The PDK used here is ASAP7 with modified .lib files: the timing, capacitance and power values were changed, while the .lef, .gds and wire RC files are unchanged. All results below are for the modified .lib, and differ from what the original PDK gives.

**config.mk**
```make
export PLATFORM = asap7
export DESIGN_NAME = vote_deglitch_flat
export DESIGN_NICKNAME = d
export VERILOG_FILES = /design/src/rtl/vote_deglitch_if.sv /design/src/rtl/vote_deglitch.sv /design/src/flat_wrapper.sv
export SDC_FILE = /design/constraint.sdc
export NUM_CORES = 1
export LEC_CHECK = 0
export BC_NLDM_LIB_FILES = /design/modified/asap7sc7p5t_AO_RVT_FF_nldm_211120.lib /design/modified/asap7sc7p5t_INVBUF_RVT_FF_nldm_220122.lib /design/modified/asap7sc7p5t_OA_RVT_FF_nldm_211120.lib /design/modified/asap7sc7p5t_SIMPLE_RVT_FF_nldm_211120.lib /design/modified/asap7sc7p5t_SEQ_RVT_FF_nldm_220123.lib
export BUFFER_PORTS_ARGS = -buffer_cell BUFx4_ASAP7_75t_R
export CELL_PAD_IN_SITES_DETAIL_PLACEMENT = 1
export CELL_PAD_IN_SITES_GLOBAL_PLACEMENT = 1
export CORE_MARGIN = 2
export CORE_UTILIZATION = 39
export CORNER = BC
export DETAILED_ROUTE_END_ITERATION = 10
export PLACE_DENSITY_LB_ADDON = 0.1
export SLEW_MARGIN = 20
export SYNTH_ARGS = -nofsm -noshare
export SYNTH_HDL_FRONTEND = slang
export SYNTH_SLANG_ARGS = --single-unit
```
**constraint.sdc**
```tcl
# times in ps, capacitances in fF
create_clock -name clk -period 90 [get_ports clk]
set_clock_uncertainty 5 [all_clocks]
set_input_delay 4.5 -clock clk [delete_from_list [all_inputs] [get_ports clk]]
set_output_delay 4.5 -clock clk [all_outputs]
set_load 2 [all_outputs]
```
**src/rtl/vote_deglitch_if.sv**
```systemverilog
// Signal bundle between the raw vote detector and its conditioning stage.
// Master drives the glitchy vote and clear; slave returns the clean level, strobes and count.
interface vote_deglitch_if #(
   parameter int CNT_W = 8
);
   logic             din;
   logic             clr;
   logic             dout;
   logic             rise;
   logic             fall;
   logic [CNT_W-1:0] count;

   modport master (output din, output clr, input dout, input rise, input fall, input count);
   modport slave  (input din, input clr, output dout, output rise, output fall, output count);
endinterface

```
**src/rtl/vote_deglitch.sv**
```systemverilog
// Synchronises and debounces the vote detector output, emitting level, edge strobes and a
// saturating rise counter; the counter and clr exist only when VOTE_DEGLITCH_COUNTER_EN is defined.
module vote_deglitch #(
   parameter int STABLE_CYCLES = 4,
   parameter int CNT_W         = 8
) (
   input logic            clk,
   input logic            rst,
   vote_deglitch_if.slave bus
);

   localparam int QW = $clog2(STABLE_CYCLES + 1);

   typedef enum logic [1:0] {LOW, QUAL_HIGH, HIGH, QUAL_LOW} state_t;

   state_t          state, next_state;
   logic [QW-1:0]   q, q_next;
   logic            s1, s2;
   logic            dout_q, dout_next;
   logic            rise_q, rise_next;
   logic            fall_q, fall_next;

   always_ff @(posedge clk or posedge rst) begin
      if (rst) begin
         s1 <= 1'b0;
         s2 <= 1'b0;
      end else begin
         s1 <= bus.din;
         s2 <= s1;
      end
   end

   always_ff @(posedge clk or posedge rst) begin
      if (rst) begin
         state  <= LOW;
         q      <= '0;
         dout_q <= 1'b0;
         rise_q <= 1'b0;
         fall_q <= 1'b0;
      end else begin
         state  <= next_state;
         q      <= q_next;
         dout_q <= dout_next;
         rise_q <= rise_next;
         fall_q <= fall_next;
      end
   end

   // q counts how many consecutive s2 samples have disagreed with the committed level
   always_comb begin
      next_state = state;
      q_next     = q;
      dout_next  = dout_q;
      rise_next  = 1'b0;
      fall_next  = 1'b0;
      case (state)
         LOW: begin
            if (s2) begin
               if (STABLE_CYCLES == 1) begin
                  next_state = HIGH;
                  dout_next  = 1'b1;
                  rise_next  = 1'b1;
                  q_next     = '0;
               end else begin
                  next_state = QUAL_HIGH;
                  q_next     = QW'(1);
               end
            end else begin
               q_next = '0;
            end
         end
         QUAL_HIGH: begin
            if (!s2) begin
               next_state = LOW;
               q_next     = '0;
            end else if (q == QW'(STABLE_CYCLES - 1)) begin
               next_state = HIGH;
               dout_next  = 1'b1;
               rise_next  = 1'b1;
               q_next     = '0;
            end else begin
               q_next = q + 1'b1;
            end
         end
         HIGH: begin
            if (!s2) begin
               if (STABLE_CYCLES == 1) begin
                  next_state = LOW;
                  dout_next  = 1'b0;
                  fall_next  = 1'b1;
                  q_next     = '0;
               end else begin
                  next_state = QUAL_LOW;
                  q_next     = QW'(1);
               end
            end else begin
               q_next = '0;
            end
         end
         QUAL_LOW: begin
            if (s2) begin
               next_state = HIGH;
               q_next     = '0;
            end else if (q == QW'(STABLE_CYCLES - 1)) begin
               next_state = LOW;
               dout_next  = 1'b0;
               fall_next  = 1'b1;
               q_next     = '0;
            end else begin
               q_next = q + 1'b1;
            end
         end
         default: begin
            next_state = LOW;
            q_next     = '0;
         end
      endcase
   end

   assign bus.dout = dout_q;
   assign bus.rise = rise_q;
   assign bus.fall = fall_q;

`ifdef VOTE_DEGLITCH_COUNTER_EN
   logic [CNT_W-1:0] count_q;

   // clr has priority over a coincident rise; the count sticks at all-ones
   always_ff @(posedge clk or posedge rst) begin
      if (rst) begin
         count_q <= '0;
      end else if (bus.clr) begin
         count_q <= '0;
      end else if (rise_next && (count_q != {CNT_W{1'b1}})) begin
         count_q <= count_q + 1'b1;
      end
   end

   assign bus.count = count_q;
`else
   logic unused_clr;
   assign unused_clr = bus.clr;
   assign bus.count  = '0;
`endif

endmodule

```
**src/flat_wrapper.sv**
```systemverilog
// flat-port wrapper written by rule: the top's interface ports become plain ports
module vote_deglitch_flat 
#(
   parameter int STABLE_CYCLES = 4,
   parameter int CNT_W         = 8
)
  (clk, rst, bus_din, bus_clr, bus_dout, bus_rise, bus_fall, bus_count);
  vote_deglitch_if #(.CNT_W(CNT_W)) bus_i ();
  input logic clk;
  input logic rst;
  input wire logic [$bits(bus_i.din)-1:0] bus_din;
  input wire logic [$bits(bus_i.clr)-1:0] bus_clr;
  output wire logic [$bits(bus_i.dout)-1:0] bus_dout;
  output wire logic [$bits(bus_i.rise)-1:0] bus_rise;
  output wire logic [$bits(bus_i.fall)-1:0] bus_fall;
  output wire logic [$bits(bus_i.count)-1:0] bus_count;
  assign bus_i.din = bus_din;
  assign bus_i.clr = bus_clr;
  assign bus_dout = bus_i.dout;
  assign bus_rise = bus_i.rise;
  assign bus_fall = bus_i.fall;
  assign bus_count = bus_i.count;
  vote_deglitch #(.STABLE_CYCLES(STABLE_CYCLES), .CNT_W(CNT_W)) u_core (.clk(clk), .rst(rst), .bus(bus_i));
endmodule
```
**asap7_excerpts/config.mk**
```make
# Excerpt of asap7/config.mk
# A value set with ?= is a default, which the design's own settings replace.
export DONT_USE_CELLS          = *x1p*_ASAP7* *xp*_ASAP7*
export DONT_USE_CELLS          += SDF* ICG*
export MIN_ROUTING_LAYER       ?= M2
export MIN_CLK_ROUTING_LAYER   ?= M4
export MAX_ROUTING_LAYER       ?= M7
```
**asap7_excerpts/tech.lef**
```lef
# Excerpt of asap7/lef/asap7_tech_1x_201209.lef
LAYER M1
  TYPE ROUTING ;
  DIRECTION VERTICAL ;
  PITCH 0.036 ;
  WIDTH 0.018 ;
END M1
LAYER M2
  TYPE ROUTING ;
  DIRECTION HORIZONTAL ;
  WIDTH 0.018 ;
  PITCH 0.045 0.036 ;
END M2
LAYER M3
  TYPE ROUTING ;
  DIRECTION VERTICAL ;
  PITCH 0.036 ;
  WIDTH 0.018 ;
END M3
LAYER M4
  TYPE ROUTING ;
  DIRECTION HORIZONTAL ;
  PITCH 0.048 ;
  WIDTH 0.024 ;
END M4
LAYER M5
  TYPE ROUTING ;
  DIRECTION VERTICAL ;
  PITCH 0.048 ;
  WIDTH 0.024 ;
END M5
LAYER M6
  TYPE ROUTING ;
  DIRECTION HORIZONTAL ;
  PITCH 0.064 ;
  WIDTH 0.032 ;
END M6
LAYER M7
  TYPE ROUTING ;
  DIRECTION VERTICAL ;
  PITCH 0.064 ;
  WIDTH 0.032 ;
  TYPE ROUTING ;
  DIRECTION VERTICAL ;
END M7
# Excerpt of asap7/lef/asap7sc7p5t_28_R_1x_220121a.lef
SITE asap7sc7p5t
  CLASS CORE ;
  SIZE 0.054 BY 0.270 ;
END asap7sc7p5t
```
**asap7_excerpts/setRC.tcl**
```tcl
# Excerpt of asap7/setRC.tcl
# kohm/um and fF/um, for estimates until the routed wires are extracted.
set_layer_rc -layer M2 -resistance 4.62311E-02 -capacitance 1.84542E-01
set_layer_rc -layer M3 -resistance 3.63251E-02 -capacitance 1.53955E-01
set_layer_rc -layer M4 -resistance 2.03083E-02 -capacitance 1.89434E-01
set_layer_rc -layer M5 -resistance 1.93005E-02 -capacitance 1.71593E-01
set_layer_rc -layer M6 -resistance 1.18619E-02 -capacitance 1.76146E-01
set_layer_rc -layer M7 -resistance 1.25311E-02 -capacitance 1.47030E-01
set_wire_rc -signal -resistance 3.23151E-02 -capacitance 1.73323E-01
set_wire_rc -clock -resistance 5.13971E-02 -capacitance 1.44549E-01
```
**asap7_excerpts/modified/cells.lib**
```liberty
/* modified .lib: these are not the original PDK's values */
/* Excerpt of the modified library that the flow read. It holds, for a selection of cell families,
   the type with the most instances after synthesis of the first run. Some cells of the worst setup
   path after synthesis of the first run are included. Delay tables are given for some arcs of that
   path, cut to the rows and columns near its slews and loads. The other tables are samples, cut to
   their first index points. All files have the units and conditions of the first. Everything else
   is left out. */
/* /design/modified/asap7sc7p5t_AO_RVT_FF_nldm_211120.lib (modified) */
library (asap7sc7p5t_AO_RVT_FF_nldm_211120) {
  delay_model : table_lookup;
  capacitive_load_unit (1,ff);
  leakage_power_unit : "1pW";
  time_unit : "1ps";
  voltage_unit : "1V";
  nom_voltage : 0.77;
  lu_table_template (delay_template_7x7_x1) {
    variable_1 : input_net_transition;
    variable_2 : total_output_net_capacitance;
  }
  cell (AOI211x1_ASAP7_75t_R) {
    area : 0.17496;
    leakage_power () {
      value : 27.6681;
    }
    pin (Y) {
      direction : output;
      function : "(!A1 * !B * !C) + (!A2 * !B * !C)";
      timing () {
        related_pin : "A1";
        timing_sense : negative_unate;
        timing_type : combinational;
        cell_rise (delay_template_7x7_x1) {
          index_1 ("5, 10, 20");
          index_2 ("0.72, 1.44, 2.88");
          values ( \
            "5.29466, 6.81015, 9.81156", \
            "5.87257, 7.39503, 10.4013", \
            "6.7254, 8.35918, 11.4125" \
          );
        }
      }
    }
    pin (A1) {
      direction : input;
      capacitance : 1.19966;
    }
    pin (A2) {
      direction : input;
      capacitance : 1.30607;
    }
    pin (B) {
      direction : input;
      capacitance : 1.27735;
    }
    pin (C) {
      direction : input;
      capacitance : 1.38818;
    }
  }
}
/* /design/modified/asap7sc7p5t_INVBUF_RVT_FF_nldm_220122.lib (modified) */
library (asap7sc7p5t_INVBUF_RVT_FF_nldm_211120) {
  lu_table_template (delay_template_7x7_x1) {
    variable_1 : input_net_transition;
    variable_2 : total_output_net_capacitance;
  }
  power_lut_template (power_template_7x7_x1) {
    variable_1 : input_transition_time;
    variable_2 : total_output_net_capacitance;
  }
  cell (BUFx2_ASAP7_75t_R) {
    area : 0.0729;
    leakage_power () {
      value : 53.0569;
    }
    pin (Y) {
      direction : output;
      function : "A";
      timing () {
        related_pin : "A";
        timing_sense : positive_unate;
        timing_type : combinational;
        cell_rise (delay_template_7x7_x1) {
          index_1 ("5, 10");
          index_2 ("1.44, 2.88");
          values ( \
            "6.80149, 8.02727", \
            "7.61875, 8.84141" \
          );
        }
      }
      internal_power () {
        related_pin : "A";
        rise_power (power_template_7x7_x1) {
          index_1 ("5, 10, 20");
          index_2 ("1.44, 2.88");
          values ( \
            "0.272621, 0.285063", \
            "0.264461, 0.275294", \
            "0.257533, 0.265101" \
          );
        }
      }
    }
    pin (A) {
      direction : input;
      capacitance : 0.55396;
    }
  }
  cell (INVx1_ASAP7_75t_R) {
    area : 0.04374;
    leakage_power () {
      value : 31.9639;
    }
    pin (Y) {
      direction : output;
      function : "!A";
      timing () {
        related_pin : "A";
        timing_sense : negative_unate;
        timing_type : combinational;
        cell_rise (delay_template_7x7_x1) {
          index_1 ("5, 10");
          index_2 ("0.72, 1.44");
          values ( \
            "2.57403, 3.55277", \
            "3.30653, 4.38621" \
          );
        }
      }
      internal_power () {
        related_pin : "A";
        rise_power (power_template_7x7_x1) {
          index_1 ("5, 10, 20");
          index_2 ("0.72, 1.44, 2.88");
          values ( \
            "0.193581, 0.199371, 0.204121", \
            "0.186386, 0.18987, 0.193397", \
            "0.188899, 0.190261, 0.191396" \
          );
        }
      }
    }
    pin (A) {
      direction : input;
      capacitance : 0.758925;
    }
  }
}
/* /design/modified/asap7sc7p5t_OA_RVT_FF_nldm_211120.lib (modified) */
library (asap7sc7p5t_OA_RVT_FF_nldm_211120) {
  lu_table_template (delay_template_7x7_x1) {
    variable_1 : input_net_transition;
    variable_2 : total_output_net_capacitance;
  }
  cell (OA21x2_ASAP7_75t_R) {
    area : 0.10206;
    leakage_power () {
      value : 81.6912;
    }
    pin (Y) {
      direction : output;
      function : "(A1 * B) + (A2 * B)";
      timing () {
        related_pin : "A1";
        timing_sense : positive_unate;
        timing_type : combinational;
        cell_rise (delay_template_7x7_x1) {
          index_1 ("5, 10, 20");
          index_2 ("1.44, 2.88, 5.76");
          values ( \
            "8.83686, 10.2666, 12.7158", \
            "9.66258, 11.0927, 13.5399", \
            "11.2457, 12.6611, 15.1033" \
          );
        }
      }
    }
    pin (A1) {
      direction : input;
      capacitance : 0.797681;
    }
    pin (A2) {
      direction : input;
      capacitance : 0.836552;
    }
    pin (B) {
      direction : input;
      capacitance : 0.820854;
    }
  }
}
/* /design/modified/asap7sc7p5t_SIMPLE_RVT_FF_nldm_211120.lib (modified) */
library (asap7sc7p5t_SIMPLE_RVT_FF_nldm_250407) {
  lu_table_template (delay_template_7x7) {
    variable_1 : input_net_transition;
    variable_2 : total_output_net_capacitance;
  }
  cell (AND2x4_ASAP7_75t_R) {
    area : 0.1458;
    pin (Y) {
      direction : output;
      function : "(A * B)";
      timing () {
        related_pin : "A";
        timing_sense : positive_unate;
        timing_type : combinational;
        cell_fall (delay_template_7x7) {
          index_1 ("10, 20, 40");
          index_2 ("2.88, 5.76");
          values ( \
            "11.8181, 13.4695", \
            "14.2625, 15.9126", \
            "18.045, 19.7706" \
          );
        }
      }
    }
    pin (A) {
      direction : input;
      capacitance : 1.44421;
    }
    pin (B) {
      direction : input;
      capacitance : 1.39174;
    }
  }
  cell (AND3x1_ASAP7_75t_R) {
    area : 0.08748;
    cell_leakage_power : 32.2411;
    leakage_power () {
      value : 32.2411;
    }
    pin (Y) {
      direction : output;
      function : "(A * B * C)";
    }
    pin (A) {
      direction : input;
      capacitance : 0.836252;
    }
    pin (B) {
      direction : input;
      capacitance : 0.783932;
    }
    pin (C) {
      direction : input;
      capacitance : 0.826134;
    }
  }
  cell (NOR2x2_ASAP7_75t_R) {
    area : 0.1458;
    cell_leakage_power : 64.2238;
    leakage_power () {
      value : 64.2238;
    }
    pin (Y) {
      direction : output;
      function : "(!A * !B)";
      timing () {
        related_pin : "A";
        timing_sense : negative_unate;
        timing_type : combinational;
        cell_rise (delay_template_7x7) {
          index_1 ("5, 10, 20");
          index_2 ("1.44, 2.88, 5.76");
          values ( \
            "6.48821, 8.32, 11.8968", \
            "7.62992, 9.52546, 13.124", \
            "9.1042, 11.3716, 15.3652" \
          );
        }
      }
    }
    pin (A) {
      direction : input;
      capacitance : 2.69864;
    }
    pin (B) {
      direction : input;
      capacitance : 2.85002;
    }
  }
  cell (OR4x2_ASAP7_75t_R) {
    area : 0.11664;
    cell_leakage_power : 107.376;
    leakage_power () {
      value : 107.376;
    }
    pin (Y) {
      direction : output;
      function : "(A) + (B) + (C) + (D)";
      timing () {
        related_pin : "D";
        timing_sense : positive_unate;
        timing_type : combinational;
        cell_fall (delay_template_7x7) {
          index_1 ("20, 40");
          index_2 ("2.88, 5.76");
          values ( \
            "32.3241, 36.8863", \
            "34.6149, 39.1815" \
          );
        }
      }
    }
    pin (A) {
      direction : input;
      capacitance : 0.762065;
    }
    pin (B) {
      direction : input;
      capacitance : 0.712205;
    }
    pin (C) {
      direction : input;
      capacitance : 0.709552;
    }
    pin (D) {
      direction : input;
      capacitance : 0.730469;
    }
  }
  cell (TIEHIx1_ASAP7_75t_R) {
    area : 0.04374;
    cell_leakage_power : 0.475665;
    leakage_power () {
      value : 0.475665;
    }
    pin (H) {
      direction : output;
      function : "1";
    }
  }
  cell (XOR2x2_ASAP7_75t_R) {
    area : 0.16038;
    cell_leakage_power : 137.216;
    leakage_power () {
      value : 137.216;
    }
    pin (Y) {
      direction : output;
      function : "(A * !B) + (!A * B)";
      timing () {
        related_pin : "A";
        timing_sense : non_unate;
        timing_type : combinational;
        cell_rise (delay_template_7x7) {
          index_1 ("5, 10, 20");
          index_2 ("1.44, 2.88");
          values ( \
            "13.3784, 14.8757", \
            "14.2282, 15.7279", \
            "15.7062, 17.2071" \
          );
        }
      }
    }
    pin (A) {
      direction : input;
      capacitance : 1.22487;
    }
    pin (B) {
      direction : input;
      capacitance : 1.33054;
    }
  }
}
/* /design/modified/asap7sc7p5t_SEQ_RVT_FF_nldm_220123.lib (modified) */
library (asap7sc7p5t_SEQ_RVT_FF_nldm_220123) {
  lu_table_template (delay_template_7x7) {
    variable_1 : input_net_transition;
    variable_2 : total_output_net_capacitance;
  }
  power_lut_template (passive_power_template_7x1) {
    variable_1 : input_transition_time;
  }
  cell (DFFASRHQNx1_ASAP7_75t_R) {
    area : 0.37908;
    leakage_power () {
      value : 127.75;
    }
    pin (QN) {
      direction : output;
      function : "IQN";
      timing () {
        related_pin : "CLK";
        timing_sense : non_unate;
        timing_type : rising_edge;
        cell_fall (delay_template_7x7) {
          index_1 ("5, 10, 20");
          index_2 ("2.88, 5.76, 11.52");
          values ( \
            "27.1188, 32.7061, 41.7169", \
            "28.0108, 33.5964, 42.6069", \
            "29.6375, 35.2234, 44.2323" \
          );
        }
      }
    }
    pin (CLK) {
      direction : input;
      capacitance : 0.4629;
      internal_power () {
        when : "(!D * !RESETN * !SETN * !QN)";
        rise_power (passive_power_template_7x1) {
          index_1 ("5, 10, 20");
          values ( \
            "0.2676, 0.263728, 0.259978" \
          );
        }
      }
    }
    pin (D) {
      direction : input;
      capacitance : 0.573555;
    }
    pin (RESETN) {
      direction : input;
      capacitance : 0.738676;
    }
    pin (SETN) {
      direction : input;
      capacitance : 1.0713;
    }
    ff (IQN,IQNN) {
      clear : "!SETN";
      clocked_on : "CLK";
      next_state : "!D";
      preset : "!RESETN";
    }
  }
}
```
(results with the modified .lib)
* The excerpt's cells in the synthesized netlist of the first run *
instances and area
  cell             number  area of all instances (µm²)
  DFFASRHQNx1      10      3.791
  BUFx2            8       0.583
  INVx1            8       0.350
  XOR2x2           2       0.321
  OA21x2           2       0.204
  AND3x1           2       0.175
  AOI211x1         1       0.175
  AND2x4           1       0.146
  NOR2x2           1       0.146
  OR4x2            1       0.117
  TIEHIx1          1       0.044
  other types (7)  7       0.831
  all cells        44      6.882

* Slew, load and delay along the worst setup path after synthesis of the first run *
Ideal clock, no wire load.

launch
  path type = register to register
  launch clock arrival = 0.0 ps

arc by arc
  cell         pins       edges         input transition (ps)  fanout  load (fF)  cell delay (ps)  output arrival (ps)
  DFFASRHQNx1  CLK to QN  rise to fall  0.0                    4       5.73       31.8             31.8
  OR4x2        D to Y     fall to fall  23.4                   3       4.15       34.7             66.5
  AND2x4       A to Y     fall to fall  16.7                   1       0.57       12.1             78.6

at the end point
  data arrival time = 78.6 ps
  required time = 82.4 ps
  slack = 3.8 ps

(results with the modified .lib)
==> results of run 1 <==
## power by group
group | internal (mW) | switching [mW] | total (mW)
clock | 0.115 | 0.0567 | 0.172
sequential | 0.149 | 0.0394 | 0.189
combinational | 0.141 | 0.122 | 0.263
## cell usage after synthesis
cell	count
TIELOx1	1
AND5x2	1
NOR2x1	1
AND2x4	1
DFFASRHQNx1	10
BUFx2	8
NOR2x2	1
TIEHIx1	1
AOI21x1	1
INVx2	1
AND4x2	1
OR4x2	1
XOR2x2	2
AOI211x1	1
AND3x1	2
INVx1	8
AND5x1	1
OA21x2	2
## what timing repair did
action | CTS | global route
setup buffers | 0 | 0
hold buffers | 5 | 0
endpoints found under the hold margin | 11 | 0
## cell type report
type | instances | area share [%]
Tap cell | 28 | 8.60
Clock buffer | 4 | 4.15
Multi-Input combinational cell | 15 | 21.2
Sequential cell | 10 | 39.9
Timing Repair Buffer | 14 | 13.5
Inverter | 9 | 4.30
Tie cell | 18 | 8.29
## worst min path at each step
stage               startpoint  slack [ps]          end
global route           bus_din           5    u_core.s1
global placement       bus_din           2    u_core.s1
CTS                    bus_din           4    u_core.s1
finish                     rst           4  u_core.q[2]
floorplan              bus_din          -6    u_core.s1
detailed placement     bus_din           2    u_core.s1
## cells by family (layout without fill, tap and decap cells)
group	count (synthesis)	after routing	synth area share (%)
compound gates	4	4	7.20
xor+xnor	2	2	4.66
buf+inv	17	27	14.4
flops	10	10	55.1
other cells	2	18	1.27
simple gates	9	9	17.4
## sequential cells by signal, indices dropped and copies added (netlist names)
name and flops:
u_core.bus.rise 1, u_core.state 2, u_core.bus.fall 1, u_core.q 3, u_core.bus.dout 1, u_core.s2 1, u_core.s1 1
## stage by stage
step,util [%],total power [mW]
floorplan,-,0.386
global placement,56.3,0.443
detailed placement,56.3,0.447
CTS,61.2,0.624
global route,61.2,0.639
finish,61.2,0.623
## routing by layer
metal  global-route usage (%)  vias to the layer above  wire length [um]
M1                          -                      163                 -
M2                       3.93                      225                44
M3                       4.95                       26                62
M4                       1.81                        7                16
M5                       1.04                        0                 4
M6                          0                        0                 0
M7                          0                        -                 0
## critical path: cells and delay by family, from the launching register on
kind                   cells  cell delay, ps
AND/OR/NAND/NOR            2              33
flip-flops                 1              26
buffers and inverters      1               8
==> impl_metrics.tcl, run 1 <==
set metrics [dict create \
    place_area_sq_um 8.73 \
    cts_root_buf "BUFx2" \
    clkSinkCount 10 \
    cts_max_level 1 \
    yosys_warnings 1 \
    drt_wl_total_um 127 \
    ys_ff_latch 10 \
    die_w_um 8.20 \
    regArea_sq_um 3.79 \
    hold-worst-slack_ps 4.01 \
    max_stage_delay_ps 26 \
    fin_crit_ps 82.7 \
    p_leak_nw 2.67 \
    clk_pin_slew_ps 7 \
    setup_ws_ps 7.31 \
    ys_seq_area_share_pct 55.1 \
    r2r_setup_slack_ps 7 \
    grt_max_degree 11 \
    io_pins 15 \
    r2r-start "u_core.q[0]" \
    worstSetupStartpoint "u_core.q[0]" \
    pre_cts_ws_ps 8.85 \
    rsz0062_at_grt "no" \
    final.setup.tns_ps 0 \
    grt_pass1_wl_um 193 \
    cts_resized 0 \
    slew_violations 0 \
    irDropWorstVdd_uv 16600 \
    postRouteAntennaNets 0 \
    crit_path_end_kind "register" \
    fin_nets 75 \
    drive_gt1_share_pct 40.0 \
    syn_inst 44 \
    run_status "complete, no violations" \
    r2r_cells 3 \
    worst_pin_slew_ps 28.0 \
    wl_per_cell_um 1.30 \
    row_count 14 \
    critPathRequiredTime_ps 91 \
    vias 421 \
    cp.arrival_ps 84 \
    drv_cap 0 \
    gp_congestion 0.508 \
    synth_area_leaders "DFFASRHQNx1, BUFx2, INVx1" \
    drc 0 \
    io_buffers 5 \
    synth_top_area_cell "DFFASRHQNx1" \
    core-area_sq_um 15.5 \
    timing.slew.headroom_pct 91.3 \
    area_growth_pct 37.9 \
    fin_area_sq_um 9.49 \
    multi_input_area_sq_um 2.01 \
    max_freq_ghz 12.1 \
    postSynthAreaPerCell_sq_um 0.156 \
    firstDrtPassIters 2 \
    diodes 0 \
    grt_usage_pct 2.39 \
    cp_max_fo 4 \
    clock_latency_ps 15 \
    dp_cells 89 \
    hold_viol_final 0 \
    cts_max_path_buffers 2 \
    synth_top_area_share_pct 55.1 \
    power_density_nw_per_um2 65600 \
    cts_tree "built" \
    cp_cell_sequence "BUFx6f > NOR2x2 > AND5x2" \
    via_per_inst 4.30 \
    grt-ovfl-total 0 \
    fin_cells 98 \
    setup.worst_path.start_class "register" \
    slowest_stage "DFFASRHQNx1" \
    cts_made_buffers 3 \
    design.die.area_sq_um 67.2 \
    ys_types 18 \
    most-common-layout-cells "DFFASRHQNx1, TIEHIx1, INVx1, TIELOx1, BUFx2" \
    grt_pass1_vias 416 \
    hpwl_um 98.4 \
    finalSetupViolations 0 \
    dieHeight_um 8.20 \
    syn-cell-area_sq_um 6.88 \
    initial_core_util_pct 44.4 \
    fillCellCount 114 \
    r2r-end "u_core.bus.fall" \
    fin_crit_sh_pct 91.9 \
    drtIter0Drc 3 \
    crit_end "u_core.bus.fall" \
    crit_type "register to register" \
    holdCritPathClass "input port to async pin" \
]
No activity file was read; power rests on OpenSTA's default activity.
==> run 2, diff against run 1 <==
--- a/config.mk
+++ b/config.mk
@@ -14,6 +14,7 @@
 export CORNER = BC
 export DETAILED_ROUTE_END_ITERATION = 10
 export PLACE_DENSITY_LB_ADDON = 0.1
+export REMOVE_ABC_BUFFERS = 1
 export SLEW_MARGIN = 20
 export SYNTH_ARGS = -nofsm -noshare
 export SYNTH_HDL_FRONTEND = slang
(results with the modified .lib)
==> run 2 against run 1 <==
Count of clock-buffer cells in the layout down 1. Hold slack better by 1.3 ps. Sequential power about the same. Global-route usage up 0.31 points. Via count down 1.9%. Clock power down 40%. Core utilization down 1.1 points. Sequential share of layout area up 0.75 points. Critical path depth unchanged. Die area unchanged. Sequential cell count unchanged. Critical path type unchanged. Critical endpoint unchanged. Largest power group unchanged.
==> impl_metrics.tcl, run 2 (synthesis results as in run 1) <==
set metrics [dict create \
    run_status "complete, no violations" \
    worstSetupStartpoint "u_core.q[0]" \
    most-common-layout-cells "DFFASRHQNx1, TIEHIx1, INVx1, TIELOx1, BUFx2" \
    critPathRequiredTime_ps 91 \
    grt_pass1_vias 443 \
    final.setup.tns_ps 0 \
    cts_resized 0 \
    dp_cells 89 \
    worst_pin_slew_ps 28.8 \
    clock_latency_ps 14 \
    r2r-start "u_core.q[0]" \
    postCtsHoldBufs 5 \
    cp.arrival_ps 84 \
    timing.slew.headroom_pct 91.0 \
    hold_viol_final 0 \
    crit_type "register to register" \
    grt_pass1_wl_um 220 \
    cts_root_buf "BUFx2" \
    cts_max_path_buffers 2 \
    max_stage_delay_ps 26 \
    drv_cap 0 \
    slowest_stage "DFFASRHQNx1" \
    fin_area_sq_um 9.32 \
    irDropWorstVdd_uv 14900 \
    via_per_inst 4.26 \
    largest_register_ffs 3 \
    postRouteAntennaNets 0 \
    slew_violations 0 \
    fin_nets 75 \
    diodes 0 \
    crit_family "simple AND/OR/NAND/NOR gates" \
    row_count 14 \
    grt_max_degree 11 \
    fin_crit_sh_pct 92.5 \
    drc 0 \
    design.die.area_sq_um 67.2 \
    drt-m2-wl_um 51 \
    io_pins 15 \
    drtIter0Drc 6 \
    wl_m4_um 16 \
    firstDrtPassIters 2 \
    dieHeight_um 8.20 \
    setup.worst_path.start_class "register" \
    hpwl_um 114 \
    cp_cell_sequence "BUFx6f > NOR2x2 > AND5x2" \
    top_regs "u_core.q: 3 flops, u_core.state: 2 flops" \
    hp-start "bus_din" \
    wl_per_cell_um 1.40 \
    die_w_um 8.20 \
    finalSetupViolations 0 \
    place_area_sq_um 8.73 \
    grt-ovfl-total 0 \
    finalPower_mw 0.557 \
    crit_path_end_kind "register" \
    gp_congestion 0.507 \
    regMostFlops "u_core.q" \
    cp_max_fo 4 \
    area_growth_pct 35.4 \
    post-cts-setup-buffer-count 0 \
    fin_crit_ps 83.2 \
    initial_core_util_pct 44.4 \
    max_freq_ghz 12.0 \
    power_density_nw_per_um2 59800 \
    holdCritPathClass "input port to register" \
    drt_wl_total_um 136 \
    vias 413 \
    io_buffers 5 \
    clk_pin_slew_ps 7 \
    cts_max_level 1 \
    cts_made_buffers 3 \
    drive_gt1_share_pct 39.1 \
    clkSinkCount 10 \
    fin_util_pct 60.1 \
    p_leak_nw 2.58 \
    fillCellCount 112 \
    rsz0062_at_grt "no" \
    path_buf_inv 1 \
    core-area_sq_um 15.5 \
    cts_tree "built" \
    grt_usage_pct 2.70 \
    fin_cells 97 \
    route.m3.wl_um 64 \
]
[run 2: cell count changes in the layout (fill, tap and decap cells not counted), sizes merged]
cell,delta
BUF,-1
[run 2: cell type report]
type | count | area [sq um] | area share (%)
clock buffers | 3 | 0.219 | 2.35
inverters | 9 | 0.408 | 4.38
multi-input cells | 15 | 2.01 | 21.6
flip-flops and latches | 10 | 3.79 | 40.7
well taps | 28 | 0.816 | 8.76
tie cells | 18 | 0.787 | 8.45
repair buffers | 14 | 1.28 | 13.8
[run 2: routing by layer]
layer / share of wire [%] / track usage [%] / vias up
M7: 0 / 0 / -
M6: 0 / 0 / 0
M1: - / - / 162
M3: 47 / 5.32 / 19
M2: 38 / 4.87 / 228
M4: 12 / 1.93 / 4
M5: 2.2 / 1.16 / 0
[run 2: where the power goes]
group | internal [mW] | switching (mW)
sequential | 0.150 | 0.0399
clock | 0.0548 | 0.0496
combinational | 0.141 | 0.123
total | 0.345 | 0.212
[run 2: tightest hold or removal path: stages]
cell and delay, ps:
BUFx2 6, BUFx2 6, BUFx4 9, BUFx2 6
[run 2: final timing paths]
path	end	slack, ps	cells past startpoint
worst min register to register	u_core.s2	13	1
worst min-delay path	u_core.s1	5	4
min in group asynchronous	u_core.bus.fall	6	4
worst max register to register	u_core.bus.fall	7	3
max in group asynchronous	u_core.s2	67	4
worst max-delay path	u_core.bus.fall	7	3
[run 2: stage by stage]
step,setup WS (ps),hold WS [ps]
global route,4.69,4.67
CTS,7.21,4.52
global placement,8.41,2.18
floorplan,3.76,-6.28
finish,6.78,5.26
detailed placement,8.16,2.26
